File: src/rtl/trap_event_gen.sv
`default_nettype none
// ============================================================================
// Module      : trap_event_gen
// Description : Producer side of the difftest trap-event channel. Tracks
//               64-bit cycle and retired-instruction counters, detects a
//               good/bad trap, a simulation timeout or a WFI commit, and
//               drives the trap-event record plus a sticky halt request.
// Revision    : 1.0 - initial release
// ============================================================================
module trap_event_gen #(
    parameter logic [7:0]  COREID  = 8'd0,
    parameter logic [63:0] TIMEOUT = 64'd0
) (
    input  logic        clock,
    input  logic        rst_n,
    input  logic        commit_valid,
    input  logic [63:0] commit_pc,
    input  logic        commit_is_trap,
    input  logic        commit_is_wfi,
    input  logic [63:0] trap_code,
    output logic        te_enable,
    output logic        te_hasTrap,
    output logic [63:0] te_cycleCnt,
    output logic [63:0] te_instrCnt,
    output logic        te_hasWFI,
    output logic [63:0] te_code,
    output logic [63:0] te_pc,
    output logic [7:0]  te_coreid,
    output logic        trapped
);

    localparam logic [1:0] ST_IDLE   = 2'd0;
    localparam logic [1:0] ST_RUN    = 2'd1;
    localparam logic [1:0] ST_REPORT = 2'd2;
    localparam logic [1:0] ST_DONE   = 2'd3;

    localparam logic [63:0] TIMEOUT_CODE = 64'hFFFF_FFFF_FFFF_FFFF;

    logic [1:0]  state;
    logic [63:0] cycle_q;
    logic [63:0] instr_q;
    logic [63:0] code_q;
    logic [63:0] pc_q;
    logic [63:0] last_pc;
    logic        wfi_q;

    logic [63:0] cycle_next;
    logic        trap_hit;
    logic        timeout_hit;

    // Trap/timeout detection; the timeout compares against the incremented count
    always_comb begin
        cycle_next  = cycle_q + 64'd1;
        trap_hit    = commit_valid && commit_is_trap;
        timeout_hit = (TIMEOUT != 64'd0) && (cycle_next == TIMEOUT);
    end

    // Run-state machine with counters, WFI flag and report payload capture
    always_ff @(posedge clock or negedge rst_n) begin
        if (!rst_n) begin
            state   <= ST_IDLE;
            cycle_q <= 64'd0;
            instr_q <= 64'd0;
            code_q  <= 64'd0;
            pc_q    <= 64'd0;
            last_pc <= 64'd0;
            wfi_q   <= 1'b0;
        end else begin
            case (state)
                ST_IDLE: begin
                    state <= ST_RUN;
                end
                ST_RUN: begin
                    cycle_q <= cycle_next;
                    if (commit_valid) begin
                        instr_q <= instr_q + 64'd1;
                        last_pc <= commit_pc;
                        // Set by a WFI commit, cleared by any other commit
                        wfi_q   <= commit_is_wfi;
                    end
                    // Trap has priority over a coincident timeout
                    if (trap_hit) begin
                        state  <= ST_REPORT;
                        code_q <= trap_code;
                        pc_q   <= commit_pc;
                    end else if (timeout_hit) begin
                        state  <= ST_REPORT;
                        code_q <= TIMEOUT_CODE;
                        pc_q   <= commit_valid ? commit_pc : last_pc;
                    end
                end
                ST_REPORT: begin
                    state <= ST_DONE;
                end
                default: begin
                    state <= ST_DONE;
                end
            endcase
        end
    end

    // Record outputs decoded straight from registered state
    always_comb begin
        te_enable   = (state == ST_RUN) || (state == ST_REPORT);
        te_hasTrap  = (state == ST_REPORT);
        te_cycleCnt = cycle_q;
        te_instrCnt = instr_q;
        te_hasWFI   = wfi_q;
        te_code     = code_q;
        te_pc       = pc_q;
        te_coreid   = COREID;
        trapped     = (state == ST_DONE);
    end

endmodule
`default_nettype wire

File: config.mk
export PLATFORM = ihp-sg13g2
export DESIGN_NAME = trap_event_gen
export DESIGN_NICKNAME = d
export VERILOG_FILES = /design/src/rtl/trap_event_gen.sv
export SDC_FILE = /design/constraint.sdc
export NUM_CORES = 1
export LEC_CHECK = 0
export ABC_CLOCK_PERIOD_IN_PS = 1800
export BUFFER_PORTS_ARGS = -buffer_cell sg13g2_buf_2
export CAP_MARGIN = 0
export CELL_PAD_IN_SITES_DETAIL_PLACEMENT = 1
export CELL_PAD_IN_SITES_GLOBAL_PLACEMENT = 2
export CORE_MARGIN = 17
export CORE_UTILIZATION = 35
export DETAILED_ROUTE_END_ITERATION = 8
export PLACE_DENSITY_LB_ADDON = 0.2
export SETUP_SLACK_MARGIN = 0.02
export SYNTH_ARGS = -nofsm -noshare
export SYNTH_HDL_FRONTEND = slang
export SYNTH_SLANG_ARGS = --single-unit
File: constraint.sdc
create_clock -name clock -period 1.8 [get_ports clock]
set_input_delay 0.27 -clock clock [delete_from_list [all_inputs] [get_ports clock]]
set_output_delay 0.27 -clock clock [all_outputs]
set_load 0.02 [all_outputs]
==> results by group, run 1 <==
Pwr
  – Peak VDD IR: 12500 uV
  – Lkg Pwr: 1940 nW
  – PwrDens: 612 nW/um^2

Final layout
  – Nets@finish: 1442
  – Commonest non-fill, non-tap cells in the layout: 409 x buf_2, 259 x dfrbpq_1, 129 x mux2_1
  – N_diodes: 0
  – Finished Layout Cells: 1315
  – Fillers: 3513
  – Layout cell share with drive strength beyond 1: 0.363
  – Syn-to-layout area delta: 31.2%
  – Leading cell type in the layout, fill and taps excluded: buf_2

Critical path
  – CP most frequent cell: buf_1
  – Startpoint Class: flip-flop
  – Crit. End Element: flip-flop
  – R2R Path Start: state[0]$_DFFE_PN0P_
  – R2R setup slack: 0.20 ns
  – Reg2reg end: te_instrCnt[38]$_DFFE_PN0P_
  – Slowest-stage cell, CP: nand3b_1
  – Worst setup path startpoint: state[0]$_DFFE_PN0P_
  – Critical Path Stages: 8
  – Worst path max stage delay: 0.26 ns
  – Top delay family on crit path: simple AND/OR/NAND/NOR gates
  – Crit path DAT: 1.78 ns
  – Buffers plus inverters on the worst setup path: 3
  – Critical path fanouts, max: 7
  – Crit-path cells: nand3b_1 > nor4_1 > buf_1 > nand3_1 > buf_1 > buf_1 > nor3_1 > xor2_1
  – CP Data Required Time: 1.98 ns
  – Critical path type: flip-flop to flip-flop
  – CP endpoint: te_instrCnt[38]$_DFFE_PN0P_
  – R2R depth: 8

Logic synthesis
  – Synth Register Bits: 259
  – Mapped Avg Cell Area: 24.1 sq um
  – Synth unique cells: 24
  – Count of warnings emitted by yosys: 1
  – Sequential share of the synthesized area: 0.642
  – Mapped Area: 19800 sq um
  – Cells after Synth: 820

Global route
  – All-Layer GR Usage: 0.0799
  – Antenna violations before repair: 0
  – Largest net degree at the start of global routing: 9
  – First-pass GRT wire length: 67200 microns
  – Vias in the first global route: 8578
  – Global route overflow: 0

STA
  – Least-Margin Pin Slew: 0.326 ns
  – Final Max Tran Viols: 0
  – RSZ-0062 raised after global routing: no
  – Max-fanout violation count: 0
  – # setup viols final: 0
  – Final Hold Viols: 0
  – Worst slew margin: 0.870
  – Achievable Freq: 0.624 GHz
  – Skew final: 0.00984 ns
  – TNS Setup: 0 ns
  – Period utilisation layout: 0.891
  – Crit path time final: 1.60 ns

Drt
  – Routed Antenna Nets: 0
  – Routed wire per std cell: 35.6 microns
  – DRT Pass-1 Iters: 4
  – Vias per std cell: 5.84
  – DRT Wirelength: 46800 microns
  – DR iter-0 viols: 321
  – Vias: 7683
  – DRC: 0

Flow run
  – Max Cap Viol: 0

CTS
  – Post-cts sizing count: 0
  – Num CTS Buffers: 42
  – Skew-Pair Late Insertion Delay: 0.31 ns
  – CTS max path bufs: 3
  – Worst-path clk slew: 0.03 ns
  – CTS tree: done
  – CTS root buf: buf_8
  – Clock Sinks: 259
  – Clock H-tree levels: 3

Floorplanning
  – Core Area: 55600 sq um
  – Initial core utilization: 0.355
  – I/O pins: 401
  – Die area: 73700 sq um
  – Site row count: 62
  – Die width: 272 microns
  – Tapcell count: 0
  – Die Y: 272 microns

Status
  – Status: finished clean

Worst hold path
  – Worst hold path type: primary input to flip-flop

Placed design
  – IO Port Bufs: 392
  – HPWL Detailed: 37800 microns
  – GP Congestion: 0.544
  – Placed insts: 1262
## cell usage after synthesis
library cell / n / area [sq um]
and2_1: 14 / 127
and3_1: 8 / 102
and4_1: 20 / 290
buf_1: 29 / 210
buf_2: 19 / 172
buf_4: 5 / 72.6
dfrbpq_1: 259 / 12700
inv_1: 20 / 109
mux2_1: 129 / 2340
nand2_1: 37 / 269
nand2b_1: 3 / 27.2
nand3_1: 43 / 390
nand3b_1: 2 / 25.4
nand4_1: 31 / 337
nor2_1: 18 / 131
nor2b_1: 4 / 36.3
nor3_1: 19 / 172
nor4_1: 21 / 229
nor4_2: 5 / 109
or2_1: 4 / 36.3
or4_1: 1 / 14.5
tielo: 1 / 7.26
xnor2_1: 78 / 1130
xor2_1: 50 / 726
## worst min-delay path by stage
stage / start / end / slack (ns) / depth (start not counted)
after floorplan: te_cycleCnt[63]$_DFFE_PN0P_ / te_cycleCnt[63]$_DFFE_PN0P_ / 0.32 / 1
after global placement: te_cycleCnt[63]$_DFFE_PN0P_ / te_cycleCnt[63]$_DFFE_PN0P_ / 0.27 / 1
after detailed placement: te_cycleCnt[63]$_DFFE_PN0P_ / te_cycleCnt[63]$_DFFE_PN0P_ / 0.27 / 1
after CTS: commit_pc[7] / te_pc[7]$_DFFE_PN0P_ / 0.12 / 2
after global routing: trap_code[53] / te_code[53]$_DFFE_PN0P_ / 0.11 / 2
final: commit_pc[7] / te_pc[7]$_DFFE_PN0P_ / 0.15 / 2
## repair_timing
action	4_1_cts	5_1_grt
endpoints found under the setup margin	0	4
setup buffers	0	3
hold buffers	0	0
## worst register-to-register path: stages (launching register included)
cell and delay (ns):
dfrbpq_1 0.23, nand3b_1 0.26, nor4_1 0.21, buf_1 0.14
nand3_1 0.09, buf_1 0.15, buf_1 0.12, nor3_1 0.15
xor2_1 0.13
## state kept, by name, indices dropped and copies added (netlist names)
register	count
te_hasWFI	1
te_pc	64
te_code	64
te_instrCnt	64
te_cycleCnt	64
state	2
## through the flow
step           setup slack, ns  hold WS [ns]  power [mW]  utilization  cell area, sq um
4_1_cts                  0.136         0.116        16.0        0.466             25900
6_report                 0.196         0.155        15.9        0.466             25900
3_5_place_dp            0.0909         0.275        10.5        0.428             23800
3_3_place_gp            0.0870         0.268        10.5        0.428             23800
5_1_grt                 0.0362         0.109        16.3        0.466             25900
2_1_floorplan            0.401         0.316        9.59            -             19800
## cell type report
class,instances,area (sq um),area share
Sequential cell,259,12700,0.490
Multi-Input combinational cell,487,6490,0.251
Timing Repair Buffer,491,4500,0.174
Clock buffer,50,2070,0.0799
Inverter,20,109,0.00420
Tie cell,8,58.1,0.00224
## logic make-up (layout without fill, tap and decap cells)
family | count (synthesis) | after routing | synth area share
and+or+nand+nor | 230 | 230 | 0.116
DFF | 259 | 259 | 0.642
xor gates and xnor gates | 128 | 128 | 0.0941
other | 1 | 8 | 0.000367
buffers and inverters | 73 | 561 | 0.0286
muxes | 129 | 129 | 0.118
## routing by layer
| layer | wire [microns] | track usage | vias up |
|---|---|---|---|
| Metal5 | 0 | 0 | - |
| Metal4 | 95 | 0 | 0 |
| Metal3 | 20500 | 0.128 | 14 |
| Metal2 | 26200 | 0.199 | 3639 |
| Metal1 | - | - | 4030 |
## power breakdown
group	switching (mW)	total, mW	internal (mW)
Combinational	0.839	1.55	0.709
Clock	1.79	5.45	3.66
Sequential	0.242	8.86	8.62
Power figures use the tool's default switching activity.
==> inputs of run 2 (changes only) <==
--- a/config.mk
+++ b/config.mk
@@ -6,7 +6,7 @@
 export NUM_CORES = 1
 export LEC_CHECK = 0
 export ABC_CLOCK_PERIOD_IN_PS = 1800
-export BUFFER_PORTS_ARGS = -buffer_cell sg13g2_buf_2
+export BUFFER_PORTS_ARGS = -buffer_cell sg13g2_buf_4
 export CAP_MARGIN = 0
 export CELL_PAD_IN_SITES_DETAIL_PLACEMENT = 1
 export CELL_PAD_IN_SITES_GLOBAL_PLACEMENT = 2
@@ -15,6 +15,7 @@
 export DETAILED_ROUTE_END_ITERATION = 8
 export PLACE_DENSITY_LB_ADDON = 0.2
 export SETUP_SLACK_MARGIN = 0.02
+export SLEW_MARGIN = 0
 export SYNTH_ARGS = -nofsm -noshare
 export SYNTH_HDL_FRONTEND = slang
 export SYNTH_SLANG_ARGS = --single-unit
==> run 2 against run 1 <==
Routed wire length rose by 1.5%. Non-clock buffer count did not move. Total power rose by 2.2%. Cell count did not move. Critical path type unchanged. Clock-buffer cell count did not move. Clock power barely moved. Sequential power barely moved. Critical path depth fell by 2. Global-route usage rose by 0.30 points. Largest cell class unchanged.
==> results by group, run 2 (synthesis results as in run 1) <==
Drt
  – Routed wire per std cell: 36.1 microns
  – Routed wl Metal4: 307 microns
  – Vias: 7624
  – DRT Wirelength: 47500 microns
  – DRC: 0
  – WL Metal2: 26200 microns
  – DRT Pass-1 Iters: 4
  – DR iter-0 viols: 298
  – Routed Antenna Nets: 0
  – Vias per std cell: 5.80
  – DR WL Metal3: 21000 microns

Global route
  – Largest net degree at the start of global routing: 9
  – Antenna violations before repair: 0
  – Global route overflow: 0
  – First-pass GRT wire length: 69600 microns
  – All-Layer GR Usage: 0.0829
  – Vias in the first global route: 8656

Floorplanning
  – Site row count: 62
  – Die width: 272 microns
  – Die Y: 272 microns
  – Initial core utilization: 0.355
  – Tapcell count: 0
  – I/O pins: 401
  – Die area: 73700 sq um
  – Core Area: 55600 sq um

Critical path
  – Critical path type: flip-flop to flip-flop
  – R2R Path Start: state[0]$_DFFE_PN0P_
  – Worst setup path startpoint: state[0]$_DFFE_PN0P_
  – Critical path fanouts, max: 8
  – CP Data Required Time: 1.98 ns
  – Startpoint Class: flip-flop
  – Crit. End Element: flip-flop
  – Crit path DAT: 1.80 ns
  – R2R depth: 6

Final layout
  – Finished Layout Cells: 1315
  – Commonest non-fill, non-tap cells in the layout: 395 x buf_4, 259 x dfrbpq_1, 129 x mux2_1
  – Fillers: 3305
  – Syn-to-layout area delta: 41.4%
  – Final Core Density: 0.503
  – Leading cell type in the layout, fill and taps excluded: buf_4
  – Nets@finish: 1442
  – Layout cell share with drive strength beyond 1: 0.357
  – N_diodes: 0
  – Post-route cell area: 27900 sq um

Placed design
  – Setup WS pre-CTS: 0.0276 ns
  – Placed insts: 1261
  – DP Area: 25800 sq um
  – HPWL Detailed: 39100 microns
  – IO Port Bufs: 392
  – GP Congestion: 0.543

STA
  – Period utilisation layout: 0.902
  – Worst slew margin: 0.843
  – WHS: 0.155 ns
  – Final Max Tran Viols: 0
  – TNS Setup: 0 ns
  – Final worst slack: 0.177 ns
  – Final Hold Viols: 0
  – Skew final: 0.00711 ns
  – Crit path time final: 1.62 ns
  – Least-Margin Pin Slew: 0.393 ns
  – RSZ-0062 raised after global routing: no
  – Max-fanout violation count: 0
  – Achievable Freq: 0.616 GHz
  – # setup viols final: 0

CTS
  – Clock H-tree levels: 3
  – CTS root buf: buf_8
  – Num CTS Buffers: 42
  – CTS tree: done
  – Worst-path clk slew: 0.03 ns
  – Skew-Pair Late Insertion Delay: 0.30 ns
  – Post-cts sizing count: 0
  – CTS max path bufs: 3
  – Clock Sinks: 259

Worst hold path
  – Hold path start: commit_is_trap
  – Cells on Worst Hold Path: 3
  – Worst hold path type: primary input to flip-flop

Flow run
  – Max Cap Viol: 0

Pwr
  – PwrDens: 580 nW/um^2
  – Lkg Pwr: 1890 nW
  – Power, Total: 16.2 mW
  – Peak VDD IR: 12900 uV

Status
  – Status: finished clean
==> run 2: timing repair <==
item | 4_1_cts | 5_1_grt
hold buffers | 0 | 0
setup endpoints to repair | 0 | 5
setup buffers | 0 | 4
==> run 2: metal layers <==
metal | track usage | share of wire | vias up
Metal5 | 0 | 0 | -
Metal2 | 0.202 | 0.55 | 3572
Metal1 | - | - | 4025
Metal3 | 0.136 | 0.44 | 27
Metal4 | 0 | 0.0065 | 0
==> run 2: final timing paths <==
kind	to	slack, ns
max	te_instrCnt[35]$_DFFE_PN0P_	0.18
max reg2reg	te_instrCnt[35]$_DFFE_PN0P_	0.18
min	state[1]$_DFFE_PN0P_	0.16
min reg2reg	te_cycleCnt[63]$_DFFE_PN0P_	0.28
max in group asynchronous	te_code[43]$_DFFE_PN0P_	0.95
min in group asynchronous	te_cycleCnt[39]$_DFFE_PN0P_	0.20
==> run 2: where the power goes <==
part / switching [mW] / internal [mW] / total (mW)
Clock: 1.77 / 3.66 / 5.43
Sequential: 0.272 / 8.62 / 8.89
Combinational: 0.846 / 1.04 / 1.89
==> run 2: final cells by class <==
| class | count | area (sq um) | share of cell area |
|---|---|---|---|
| clock buffers | 50 | 2070 | 0.0742 |
| inverters | 20 | 109 | 0.00390 |
| multi-input cells | 487 | 6490 | 0.232 |
| flip-flops and latches | 259 | 12700 | 0.454 |
| tie cells | 8 | 58.1 | 0.00208 |
| repair buffers | 491 | 6510 | 0.233 |
==> run 2: worst max-delay path: stages, from the launching register on <==
cell and delay (ns):
dfrbpq_1 0.24, nand3b_1 0.24, nor4_2 0.37, and3_1 0.31, buf_2 0.14, nand3_1 0.10, xnor2_1 0.11
